[src/rtl/cb_pkg.sv]
// Shared definitions for the in-order completion buffer.
// Contents: buffer geometry constants and the per-entry record.
package cb_pkg;

    localparam int DEPTH  = 8;
    localparam int TAG_W  = 3;
    localparam int ADDR_W = 5;

    typedef struct packed {
        logic              valid;
        logic              finished;
        logic              wr;
        logic [ADDR_W-1:0] rd;
    } cbEntry_t;

endpackage

[src/rtl/cb_retire_select.sv]
// Combinational retire selection for the completion buffer.
// Ports:
//   headEntry, nextEntry : registered entries at head and head+1
//   head                 : current head pointer
//   r0, r1               : head / head+1 retire this cycle
//   updEnA/B, updAddrA/B : next-cycle ARF update strobes and addresses
//   headNext             : head advanced by the number of retiring entries
module cb_retire_select
    import cb_pkg::*;
(
    input  cbEntry_t          headEntry,
    input  cbEntry_t          nextEntry,
    input  logic [TAG_W-1:0]  head,
    output logic              r0,
    output logic              r1,
    output logic              updEnA,
    output logic              updEnB,
    output logic [ADDR_W-1:0] updAddrA,
    output logic [ADDR_W-1:0] updAddrB,
    output logic [TAG_W-1:0]  headNext
);

    logic sameRd;

    always_comb begin
        // Two commits to the same GPR in one cycle would leave the result to the
        // register file's port priority; split them so the younger lands last.
        sameRd   = headEntry.wr & nextEntry.wr & (headEntry.rd == nextEntry.rd);
        r0       = headEntry.valid & headEntry.finished;
        r1       = r0 & nextEntry.valid & nextEntry.finished & ~sameRd;
        updEnA   = r0 & headEntry.wr;
        updEnB   = r1 & nextEntry.wr;
        updAddrA = headEntry.rd;
        updAddrB = nextEntry.rd;
        headNext = head + TAG_W'(r0) + TAG_W'(r1);
    end

endmodule

[src/rtl/completion_buffer.sv]
// In-order completion buffer: allocates up to two entries per cycle in program
// order, marks them finished out of order, and retires up to two per cycle from
// the head, driving registered ARF update strobes.
// Ports:
//   clk, rst_n                         : clock, async active-low reset
//   disp_en_A/B, disp_wr_A/B, disp_rd_A/B : dispatch (B only with A)
//   disp_ready, disp_tag_A/B           : allocation status and assigned tags
//   fin_en_A/B, fin_tag_A/B            : execution writeback
//   flush                              : discard all entries
//   updateEnA/B, updateAddrA/B         : registered ARF commit interface
//   count                              : occupied entries
module completion_buffer
    import cb_pkg::*;
(
    input  logic              clk,
    input  logic              rst_n,
    input  logic              disp_en_A,
    input  logic              disp_en_B,
    input  logic              disp_wr_A,
    input  logic              disp_wr_B,
    input  logic [ADDR_W-1:0] disp_rd_A,
    input  logic [ADDR_W-1:0] disp_rd_B,
    output logic              disp_ready,
    output logic [TAG_W-1:0]  disp_tag_A,
    output logic [TAG_W-1:0]  disp_tag_B,
    input  logic              fin_en_A,
    input  logic              fin_en_B,
    input  logic [TAG_W-1:0]  fin_tag_A,
    input  logic [TAG_W-1:0]  fin_tag_B,
    input  logic              flush,
    output logic              updateEnA,
    output logic              updateEnB,
    output logic [ADDR_W-1:0] updateAddrA,
    output logic [ADDR_W-1:0] updateAddrB,
    output logic [TAG_W:0]    count
);

    localparam logic [TAG_W:0] READY_MAX = (TAG_W+1)'(DEPTH - 2);

    cbEntry_t          entries [DEPTH];
    logic [TAG_W-1:0]  head;
    logic [TAG_W-1:0]  tail;
    logic [TAG_W-1:0]  headP1;
    logic [TAG_W-1:0]  tailP1;
    logic [TAG_W-1:0]  headNext;
    logic              r0;
    logic              r1;
    logic              updEnA;
    logic              updEnB;
    logic [ADDR_W-1:0] updAddrA;
    logic [ADDR_W-1:0] updAddrB;
    logic              dispAccept;
    logic [TAG_W:0]    nDisp;
    logic [TAG_W:0]    nRet;

    assign headP1     = head + TAG_W'(1);
    assign tailP1     = tail + TAG_W'(1);
    // Uses the pre-edge count only, so two free slots are guaranteed even when
    // nothing retires this cycle; a dispatch can never land on a live entry.
    assign disp_ready = (count <= READY_MAX);
    assign disp_tag_A = tail;
    assign disp_tag_B = tailP1;
    assign dispAccept = disp_en_A & disp_ready;
    assign nDisp      = (TAG_W+1)'(dispAccept) + (TAG_W+1)'(dispAccept & disp_en_B);
    assign nRet       = (TAG_W+1)'(r0) + (TAG_W+1)'(r1);

    cb_retire_select uSel (
        .headEntry (entries[head]),
        .nextEntry (entries[headP1]),
        .head      (head),
        .r0        (r0),
        .r1        (r1),
        .updEnA    (updEnA),
        .updEnB    (updEnB),
        .updAddrA  (updAddrA),
        .updAddrB  (updAddrB),
        .headNext  (headNext)
    );

    always_ff @(posedge clk or negedge rst_n) begin
        if (!rst_n) begin
            for (int i = 0; i < DEPTH; i++) entries[i] <= '0;
            head        <= '0;
            tail        <= '0;
            count       <= '0;
            updateEnA   <= 1'b0;
            updateEnB   <= 1'b0;
            updateAddrA <= '0;
            updateAddrB <= '0;
        end else if (flush) begin
            for (int i = 0; i < DEPTH; i++) begin
                entries[i].valid    <= 1'b0;
                entries[i].finished <= 1'b0;
            end
            head      <= '0;
            tail      <= '0;
            count     <= '0;
            updateEnA <= 1'b0;
            updateEnB <= 1'b0;
        end else begin
            for (int i = 0; i < DEPTH; i++) begin
                if (entries[i].valid &&
                    ((fin_en_A && fin_tag_A == TAG_W'(i)) ||
                     (fin_en_B && fin_tag_B == TAG_W'(i))))
                    entries[i].finished <= 1'b1;
            end
            // Retire clears after the finish update so a retiring entry ends empty.
            if (r0) begin
                entries[head].valid    <= 1'b0;
                entries[head].finished <= 1'b0;
            end
            if (r1) begin
                entries[headP1].valid    <= 1'b0;
                entries[headP1].finished <= 1'b0;
            end
            if (dispAccept) begin
                entries[tail] <= '{valid: 1'b1, finished: 1'b0, wr: disp_wr_A, rd: disp_rd_A};
                if (disp_en_B)
                    entries[tailP1] <= '{valid: 1'b1, finished: 1'b0, wr: disp_wr_B, rd: disp_rd_B};
            end
            head      <= headNext;
            tail      <= tail + TAG_W'(nDisp);
            count     <= count + nDisp - nRet;
            updateEnA <= updEnA;
            updateEnB <= updEnB;
            if (updEnA) updateAddrA <= updAddrA;
            if (updEnB) updateAddrB <= updAddrB;
        end
    end

endmodule
[config.mk]
export PLATFORM = asap7
export DESIGN_NAME = completion_buffer
export DESIGN_NICKNAME = d
export VERILOG_FILES = /design/src/rtl/cb_pkg.sv /design/src/rtl/cb_retire_select.sv /design/src/rtl/completion_buffer.sv
export SDC_FILE = /design/constraint.sdc
export NUM_CORES = 1
export LEC_CHECK = 0
export BUFFER_PORTS_ARGS = -buffer_cell BUFx4_ASAP7_75t_R
export CAP_MARGIN = 20
export CORE_ASPECT_RATIO = 0.8
export CORE_MARGIN = 1
export CORE_UTILIZATION = 40
export CORNER = WC
export CTS_BUF_LIST = BUFx8_ASAP7_75t_R
export DETAILED_ROUTE_END_ITERATION = 7
export SYNTH_ARGS = -nofsm -noshare
export SYNTH_HDL_FRONTEND = slang
export SYNTH_HIERARCHICAL = 1
export SYNTH_MINIMUM_KEEP_SIZE = 0
export SYNTH_SLANG_ARGS = --single-unit
[constraint.sdc]
# times in ps, capacitances in fF
create_clock -name clk -period 2030 [get_ports clk]
set_input_delay 406 -clock clk [delete_from_list [all_inputs] [get_ports clk]]
set_output_delay 406 -clock clk [all_outputs]
set_load 10 [all_outputs]
Yosys cells after proc, flatten, opt, wreduce, memory -nomap -nowiden --
Index checks and enable logic that the tools add are counted.
Operators by class: $add $sub $neg 9, multipliers 0, div/mod/pow operators 0, $lt $le $gt $ge 9, eq/ne operators 15, shift-type cells 0, multiplexer cells 59, bitwise logic cells 16, reduce and logical (&&, ||, !) cells 40
Operators with widths (count):
- $bwmux W64 | 6
- $mux W64 | 6
- $demux W8 S3 | 6
- $mux W8 | 8
- $bmux W8 S3 | 2
- $logic_and A1 B1 Y1 | 28
- $eq A3 B3 Y1 const B | 8
- $mux W1 | 18
- $ge A4 B4 Y1 const B | 4
- $lt A4 B1 Y1 const B | 4
- $mux W2 | 8
- $not A3 Y4 | 4
- $mux W7 | 2
- $eq A3 B2 Y1 const B | 4
- $and A1 B1 Y1 | 10
- $logic_or A1 B1 Y1 | 8
- $add A3 B1 Y3 | 2
- $add A3 B1 Y3 const B | 2
- $eq A3 B1 Y1 const B | 2
- $logic_not A3 Y1 | 2
- $mux W3 | 2
- $eq A5 B5 Y1 | 1
- $add A1 B1 Y2 | 2
- $add A4 B2 Y4 | 1
- 6 further kinds | 8
Storage, ports and cells: register bits 86, bits in latches 0, bits in writable memories 0, memory bits (read-only) 0, input port bits 25, output and inout bits 23, word-level logic and storage cells 187, memories kept 0

Logic depth before layout (Yosys ltp) --
Gate-level depths: netlist of the first run.
depth after elaboration 19, mapped depth 17

Cells and area by module --
Netlist of the first run, hierarchy kept.
By module, submodules not included:
- completion_buffer | times used 1, cells each 642, area an instance 87.203 um^2
- cb_retire_select | times used 1, cells each 30, area an instance 3.149 um^2

Worst setup path after synthesis of the first run --
No wires, ideal clock.
path type register to register, from reg head[0], to reg count[2], data arrival time 998.5 ps, required time 1992.0 ps, setup slack 993.5 ps, cell stages (with the launch flop) 18, clock period less this slack 1036.5 ps, path through DFFASRHQNx1 INVx1 NAND2x1 BUFx2 OA222x2 NAND2x1 OA21x2 XOR2x2 OR4x1 OA21x2 FAx1 FAx1 NOR2x1 INVx1 FAx1 XNOR2x2 OR3x1 AOI21x1
On the way: cells in the longest elaborated chain, start to end 12, elaborated cells between the ends (all ways) 20, classes of those cells add/sub (3); eq/ne (1); mux (7); bitwise (9)
RTL lines:
- start: declaration | line completion_buffer.sv:41 | logic [TAG_W-1:0] head;
- start signal: assignment | line completion_buffer.sv:121 | head <= headNext;
- $add A3 B1 Y3 | line completion_buffer.sv:56 | assign headP1 = head + TAG_W'(1);
- $not A3 Y4 (implied by the code) | line completion_buffer.sv:69 | .nextEntry (entries[headP1]),
- $bmux W8 S3 | line completion_buffer.sv:69
- $mux W8 (implied by the code) (2 in a row) | line completion_buffer.sv:69
- $eq A5 B5 Y1 / $and A1 B1 Y1 (equally long branches) | line cb_retire_select.sv:28 | sameRd = headEntry.wr & nextEntry.wr & (headEntry.rd == nextEntry.rd);
- $and A1 B1 Y1 | line cb_retire_select.sv:28
- $not A1 Y1 | line cb_retire_select.sv:30 | r1 = r0 & nextEntry.valid & nextEntry.finished & ~sameRd;
- $and A1 B1 Y1 * | line cb_retire_select.sv:30
- via r1 | line completion_buffer.sv:47 | logic r1;
- $add A1 B1 Y2 * | line completion_buffer.sv:65 | assign nRet = (TAG_W+1)'(r0) + (TAG_W+1)'(r1);
- $sub A4 B2 Y4 * | line completion_buffer.sv:123 | count <= count + nDisp - nRet;
- $mux W4 * | line completion_buffer.sv:90 | end else if (flush) begin
- end signal: assignment | line completion_buffer.sv:123
- end: declaration | line completion_buffer.sv:35 | output logic [TAG_W:0] count
Mark *: on every way through the listed nets, which the timed path passes. The rest lies on a longest branch. The select of a mux whose other input is x is not followed. A chain may end at the register's enable or synchronous reset.

Final worst setup path of the first run --
Same ends and word-level chain as after synthesis.

==> results of run 1 <==
[registers in the layout, summed over array words and instances (netlist names)]
name,flops
count,4
updateAddrA,5
entries,64
head,3
updateEnB,1
updateEnA,1
updateAddrB,5
disp_tag_A,3
[metrics by stage]
stage                     util [%]  setup WS (ps)  cell area, um^2  cells
final                         44.8            735             99.3    853
after global routing          44.8            677             99.3    853
after CTS                     44.8            738             99.3    853
after detailed placement      43.7            738             96.8    838
after global placement        43.7            760             96.8    838
after floorplan                  -            993             94.1    757
[per-layer routing]
metal | global-route usage, % | vias to the layer above
M1 | - | 2390
M7 | 0 | -
M2 | 24.6 | 3765
M6 | 0 | 0
M3 | 16.2 | 396
M5 | 1.61 | 0
M4 | 2.81 | 33
[cells by family (layout without fill, tap and decap cells)]
group	after synthesis	in the layout	synth area share [%]
fa+ha+maj	5	5	1.05
simple gates	202	202	20.0
buf+inv	126	124	8.79
other cells	1	86	0.0484
xor+xnor	17	17	3.03
flops	86	86	36.1
compound gates	235	235	31.0
[power breakdown]
part           total, mW  switching, mW  internal (mW)
Sequential        0.0623         0.0127         0.0493
Clock             0.0297         0.0144         0.0152
Combinational     0.0669         0.0323         0.0337
Total              0.159         0.0595         0.0983
[worst max-delay path by stage]
stage / endpoint / start / depth (start not counted)
2_1_floorplan: count[2]$_DFF_PN0_ / head[0]$_DFF_PN0_ / 17
3_3_place_gp: count[2]$_DFF_PN0_ / head[0]$_DFF_PN0_ / 18
3_5_place_dp: count[2]$_DFF_PN0_ / head[0]$_DFF_PN0_ / 18
4_1_cts: count[2]$_DFF_PN0_ / head[0]$_DFF_PN0_ / 18
5_1_grt: count[2]$_DFF_PN0_ / head[0]$_DFF_PN0_ / 18
6_report: count[2]$_DFF_PN0_ / head[0]$_DFF_PN0_ / 18
[layout make-up]
cell class / count / area share [%]
multi-input combinational: 459 / 50.1
sequential: 86 / 32.8
timing repair buffer: 55 / 5.42
tie: 86 / 3.79
tap: 98 / 2.88
inverter: 54 / 2.44
clock buffer: 11 / 1.94
clock inverter: 4 / 0.573
[worst reg2reg max path, stage by stage (launching register included)]
cell and delay (ps):
DFFASRHQNx1 80, BUFx2 101, INVx1 36, BUFx2 88, NAND2x1 125, OAI22x1 42, OA211x2 57, AO21x1 41
XOR2x2 42, OR4x1 62, OA21x2 57, FAx1 160, FAx1 127, NOR2x1 42, INVx1 27, FAx1 38
XNOR2x2 71, OR3x1 50, AOI21x1 19
[cell usage after synthesis (all sizes together), types with 6 or more instances]
master | n | area [um^2]
OA222 | 9 | 1.57
NAND2 | 57 | 4.99
OAI22 | 20 | 2.92
OR4 | 6 | 0.612
OA33 | 7 | 1.02
BUF | 72 | 5.54
OR2 | 8 | 0.700
OAI21 | 20 | 2.33
OR3 | 25 | 2.20
AOI21 | 22 | 2.57
XNOR2 | 11 | 1.76
OA21 | 33 | 3.37
AND3 | 15 | 1.31
INV | 54 | 2.41
AND2 | 60 | 5.25
AND4 | 7 | 0.714
AOI22 | 24 | 3.50
AO21 | 64 | 5.60
OA211 | 22 | 2.57
NOR2 | 21 | 1.84
DFFASRHQN | 86 | 32.6
XOR2 | 6 | 0.977
[layout by cell type, fill, tap and decap left out, types with 3 or more instances in the layout]
master	n
BUFx4	47
OA21x2	33
XNOR2x2	11
OAI21x1	20
BUFx8	11
OA211x2	22
BUFx2	8
TIEHIx1	86
XOR2x2	5
FAx1	4
OR3x1	24
DFFASRHQNx1	86
AOI211x1	5
OA33x2	7
NOR2x1	21
AOI22x1	24
OR4x1	6
AOI21x1	22
AND4x1	7
AND3x1	15
AND2x2	60
OR2x2	8
AO21x1	64
NAND2x1	57
INVx1	51
INVx2	3
OA222x2	9
OAI22x1	20
==> summary.md, run 1 <==
| Metric | Value |
|---|---|
| Syn_area_per_cell | 0.134 um^2 |
| Share of cells above drive strength 1 | 31.3% |
| Worst setup SP type | flip-flop |
| Clk sink count | 86 |
| Clk_skew | 5.56 ps |
| Core Region | 221 um^2 |
| CTS root buf | BUFx8 |
| Synthesized flop and latch total | 86 |
| CP Class | reg2reg |
| Hold_buf cts | 0 |
| Routed Antenna Nets | 0 |
| Fillers | 1112 |
| Seq. cell area | 32.6 um^2 |
| Most used cell, CP | FAx1 |
| CTS max path bufs | 2 |
| Die W | 18.8 um |
| Highest clock rate | 772 MHz |
| Largest net degree at the start of global routing | 65 |
| Final setup fails | 0 |
| Post-synthesis sequential area ratio | 36.1% |
| Rows | 49 |
| Hold WS | 83.0 ps |
| Ports | 48 |
| Status | finished clean |
| Top delay family on crit path | adder cells |
| # DRC | 0 |
| Async S/R FF share, synth | 100% |
| Hold Path End | entries[39]$_DFF_PN0_ |
| Global-route wire length before repair | 3.31 mm |
| GP Congestion | 0.573 |
| All-Layer GR Usage | 9.18% |
| Global route overflow | 0 |
| Required @ worst endpoint | 2080 ps |
| Total negative slack | 0 ps |
| Critical Path Sink Type | flip-flop |
| Hold Path Class | reg2reg |
| Setup repair bufs after CTS | 0 |
| Initial core utilization | 40.8% |
| Slew @ Worst Pin | 260 ps |
| Top_reg_cell synth | DFFASRHQNx1 |
| WL M4 | 225 um |
| Sequence of cells on the critical path | BUFx2 -> INVx1 -> BUFx2 -> NAND2x1 -> OAI22x1 -> OA211x2 -> AO21x1 -> XOR2x2 -> OR4x1 -> OA21x2 -> FAx1 -> FAx1 -> NOR2x1 -> INVx1 -> FAx1 -> XNOR2x2 -> OR3x1 -> AOI21x1 |
| CTS tree | done |
| Ant. Diodes | 0 |
| Reg-to-reg startpoint | head[0]$_DFF_PN0_ |
| DR WL/cell | 2.54 um |
| Yosys warning total | 33 |
| Nets | 780 |
| H-Tree Depth | 3 |
| Max-slew headroom | 18.8% |
| Max Used Layer | M5 |
| Area Growth Syn to Fin | 9.88% |
| Vias in the first global route | 5829 |
| Clk Latency, worst-skew pair | 81 ps |
| Cell Area, Synth | 90.4 um^2 |
| TritonCTS buffer count | 9 |
| Mapped Cells | 672 |
| Crit Path Max Fanout | 32 |
| Post-DP HPWL | 1.64 mm |
| Max Cap Viol | 0 |
| Hold path cells | 1 |
| DIE HEIGHT | 15.4 um |
| Critical path buffers and inverters | 4 |
| FF-to-FF End | count[2]$_DFF_PN0_ |
| Slowest cell on the critical path | FAx1 |
| Router iterations before antenna repair | 4 |
| Worst EP arrival | 1345 ps |
| Max incr delay on CP | 157 ps |
| Wl on M2 | 934 um |
| Post-Route WL | 2.17 mm |
| Final worst-path cycle share | 63.8% |
| RSZ-0062 raised after global routing | false |
| Period minus WS final | 1295 ps |
| PostCTS Resize Cnt | 0 |
| Multi-input logic area | 49.8 um^2 |
| Reg2reg setup slack | 735 ps |
| Routed M3 length | 975 um |
| Hold Path Origin | entries[39]$_DFF_PN0_ |
| Pwr Density | 1600 nW/um^2 |
| Peak supply drop | 0.414 mV |
| Total power | 0.159 mW |
| Clk slew on worst S/H paths | 25 ps |
| Die ar. | 290 um^2 |
| 1st-iter DRT viols | 122 |
| Port bufs | 47 |
| Fin. Hold Viols | 0 |
| Static Leak | 1080 nW |
| Max-slew violations | 0 |
| Via/cell ratio | 7.72 |
| Via count | 6584 |
| Distinct cell type count after synthesis | 39 |
| R2R cell count | 18 |
Note: power is estimated with default switching activity, not from simulation.
==> run 2, diff against run 1 <==
- clock period: 2030 -> 1250 ps (I/O delays scaled with it)
==> summary.md, run 2 (same netlist as run 1, synthesis figures left out) <==
| Metric | Value |
|---|---|
| Status | finished clean |
| Post-DP HPWL | 1.68 mm (+2.7%) |
| Slew @ Worst Pin | 260 ps (+0.626 ps) |
| Via count | 6747 (+2.5%) |
| Setup repair bufs after CTS | 0 (unchanged) |
| # DRC | 0 (unchanged) |
| Largest net degree at the start of global routing | 55 (-15%) |
| Pwr Density | 2580 nW/um^2 (+61%) |
| Global route overflow | 0 (unchanged) |
| Die W | 18.8 um (unchanged) |
| Clk Latency, worst-skew pair | 81 ps (about the same) |
| Biggest regs | entries x64, updateAddrA x5, updateAddrB x5 |
| Final setup fails | 0 (unchanged) |
| Global-route wire length before repair | 3.36 mm (+1.5%) |
| Fin util | 45.0% (+0.14 points) |
| Max-slew violations | 0 (unchanged) |
| Max-slew headroom | 18.6% (-0.20 points) |
| PostCTS Resize Cnt | 0 (unchanged) |
| Core Region | 221 um^2 (unchanged) |
| Highest clock rate | 836 MHz (+8.3%) |
| Clk_skew | 6.78 ps (+1.21 ps) |
| Clk sink count | 86 (unchanged) |
| Max Cap Viol | 0 (unchanged) |
| RSZ-0062 raised after global routing | false |
| H-Tree Depth | 3 (unchanged) |
| Nets | 783 (+0.38%) |
| DR WL/cell | 2.56 um (+0.64%) |
| CTS max path bufs | 2 (unchanged) |
| All-Layer GR Usage | 9.28% (+0.098 points) |
| CP Class | reg2reg |
| DIE HEIGHT | 15.4 um (unchanged) |
| Worst setup SP type | flip-flop |
| Crit Path Max Fanout | 21 (-34%) |
| Peak supply drop | 0.731 mV (+76%) |
| Static Leak | 1090 nW (+0.99%) |
| Clk slew on worst S/H paths | 27 ps (+2 ps) |
| Period minus WS final | 1196 ps (-99.1 ps) |
| Pre-CTS WS | 79.8 ps (-659 ps) |
| Rows | 49 (unchanged) |
| Worst EP arrival | 1244 ps (-101 ps) |
| Share of cells above drive strength 1 | 31.6% (+0.36 points) |
| Via/cell ratio | 7.87 (+2.0%) |
| 1st-iter DRT viols | 143 (+17%) |
| Hold Path Class | reg2reg |
| Ports | 48 (unchanged) |
| Vias in the first global route | 5860 (+0.53%) |
| CTS root buf | BUFx8 |
| Routed Antenna Nets | 0 (unchanged) |
| Number of flip-flops in the largest register | 64 (unchanged) |
| Final worst slack | 54.2 ps (-681 ps) |
| CTS tree | done |
| Most frequent cells in the layout | DFFASRHQNx1, TIEHIx1, AO21x1, AND2x2, NAND2x1 |
| Ant. Diodes | 0 (unchanged) |
| Hold_buf cts | 0 (unchanged) |
| Post-Route WL | 2.19 mm (+1.1%) |
| Largest reg by FF count | entries |
| Fin. Hold Viols | 0 (unchanged) |
| GP Congestion | 0.629 (+9.7%) |
| Router iterations before antenna repair | 4 (unchanged) |
| Critical Path Sink Type | flip-flop |
| Die ar. | 290 um^2 (unchanged) |
| Final worst-path cycle share | 95.7% (+32 points) |
| Required @ worst endpoint | 1298 ps (-782 ps) |
| TritonCTS buffer count | 9 (unchanged) |
| Port bufs | 47 (unchanged) |
| Initial core utilization | 40.8% (unchanged) |
| Total negative slack | 0 ps (unchanged) |
| Area Growth Syn to Fin | 10.2% |
-- run 2: final cells by class --
class | instances | area (um^2)
Fill cell | 1112 | 122
Timing Repair Buffer | 58 | 5.73
Clock inverter | 7 | 0.889
Tap cell | 98 | 2.86
Clock buffer | 9 | 1.57
Inverter | 54 | 2.42
Tie cell | 86 | 3.76
Multi-Input combinational cell | 459 | 49.8
Sequential cell | 86 | 32.6
-- run 2: per-stage QoR --
stage	power [mW]	area [um^2]	hold WS (ps)	instances
final	0.257	99.6	84.8	857
after global routing	0.265	99.6	87.1	857
after CTS	0.257	99.6	84.1	857
after detailed placement	0.210	97.1	84.5	841
after global placement	0.209	97.1	83.7	841
after floorplan	0.193	94.1	78.9	757
-- run 2: per-layer routing --
| metal | vias up | wire length, um | track usage, % |
|---|---|---|---|
| M1 | 2398 | - | - |
| M2 | 3806 | 950 | 25.6 |
| M3 | 504 | 965 | 16.1 |
| M4 | 39 | 244 | 2.45 |
| M5 | 0 | 30 | 1.54 |
| M6 | 0 | 0 | 0 |
| M7 | - | 0 | 0 |
-- run 2: power by group --
group | switching (mW) | internal [mW] | total (mW)
Combinational | 0.0530 | 0.0549 | 0.109
Clock | 0.0256 | 0.0218 | 0.0474
Sequential | 0.0208 | 0.0801 | 0.101
Total | 0.0994 | 0.157 | 0.257
-- run 2: final timing paths --
| path | from | to | slack (ps) | depth (start not counted) |
|---|---|---|---|---|
| min in group asynchronous | rst_n | disp_tag_A[2]$_DFF_PN0_ | 199 | 1 |
| min reg2reg | entries[0]$_DFFE_PN0P_ | entries[0]$_DFFE_PN0P_ | 85 | 1 |
| max in group asynchronous | rst_n | entries[44]$_DFFE_PN0P_ | 826 | 2 |
| max | head[0]$_DFF_PN0_ | count[2]$_DFF_PN0_ | 54 | 16 |
| min | entries[0]$_DFFE_PN0P_ | entries[0]$_DFFE_PN0P_ | 85 | 1 |
| max reg2reg | head[0]$_DFF_PN0_ | count[2]$_DFF_PN0_ | 54 | 16 |
-- run 2: critical path: stages (launching register included) --
cell and delay, ps:
DFFASRHQNx1 147, BUFx3 80, NAND2x1 77, OA222x2 64
AND2x2 32, AOI21x1 20, XOR2x1 48, OR4x1 65
OA21x2 57, FAx1 170, FAx1 141, NOR2x1 46
INVx1 28, FAx1 41, XNOR2x2 72, OR3x1 49
AOI21x1 19
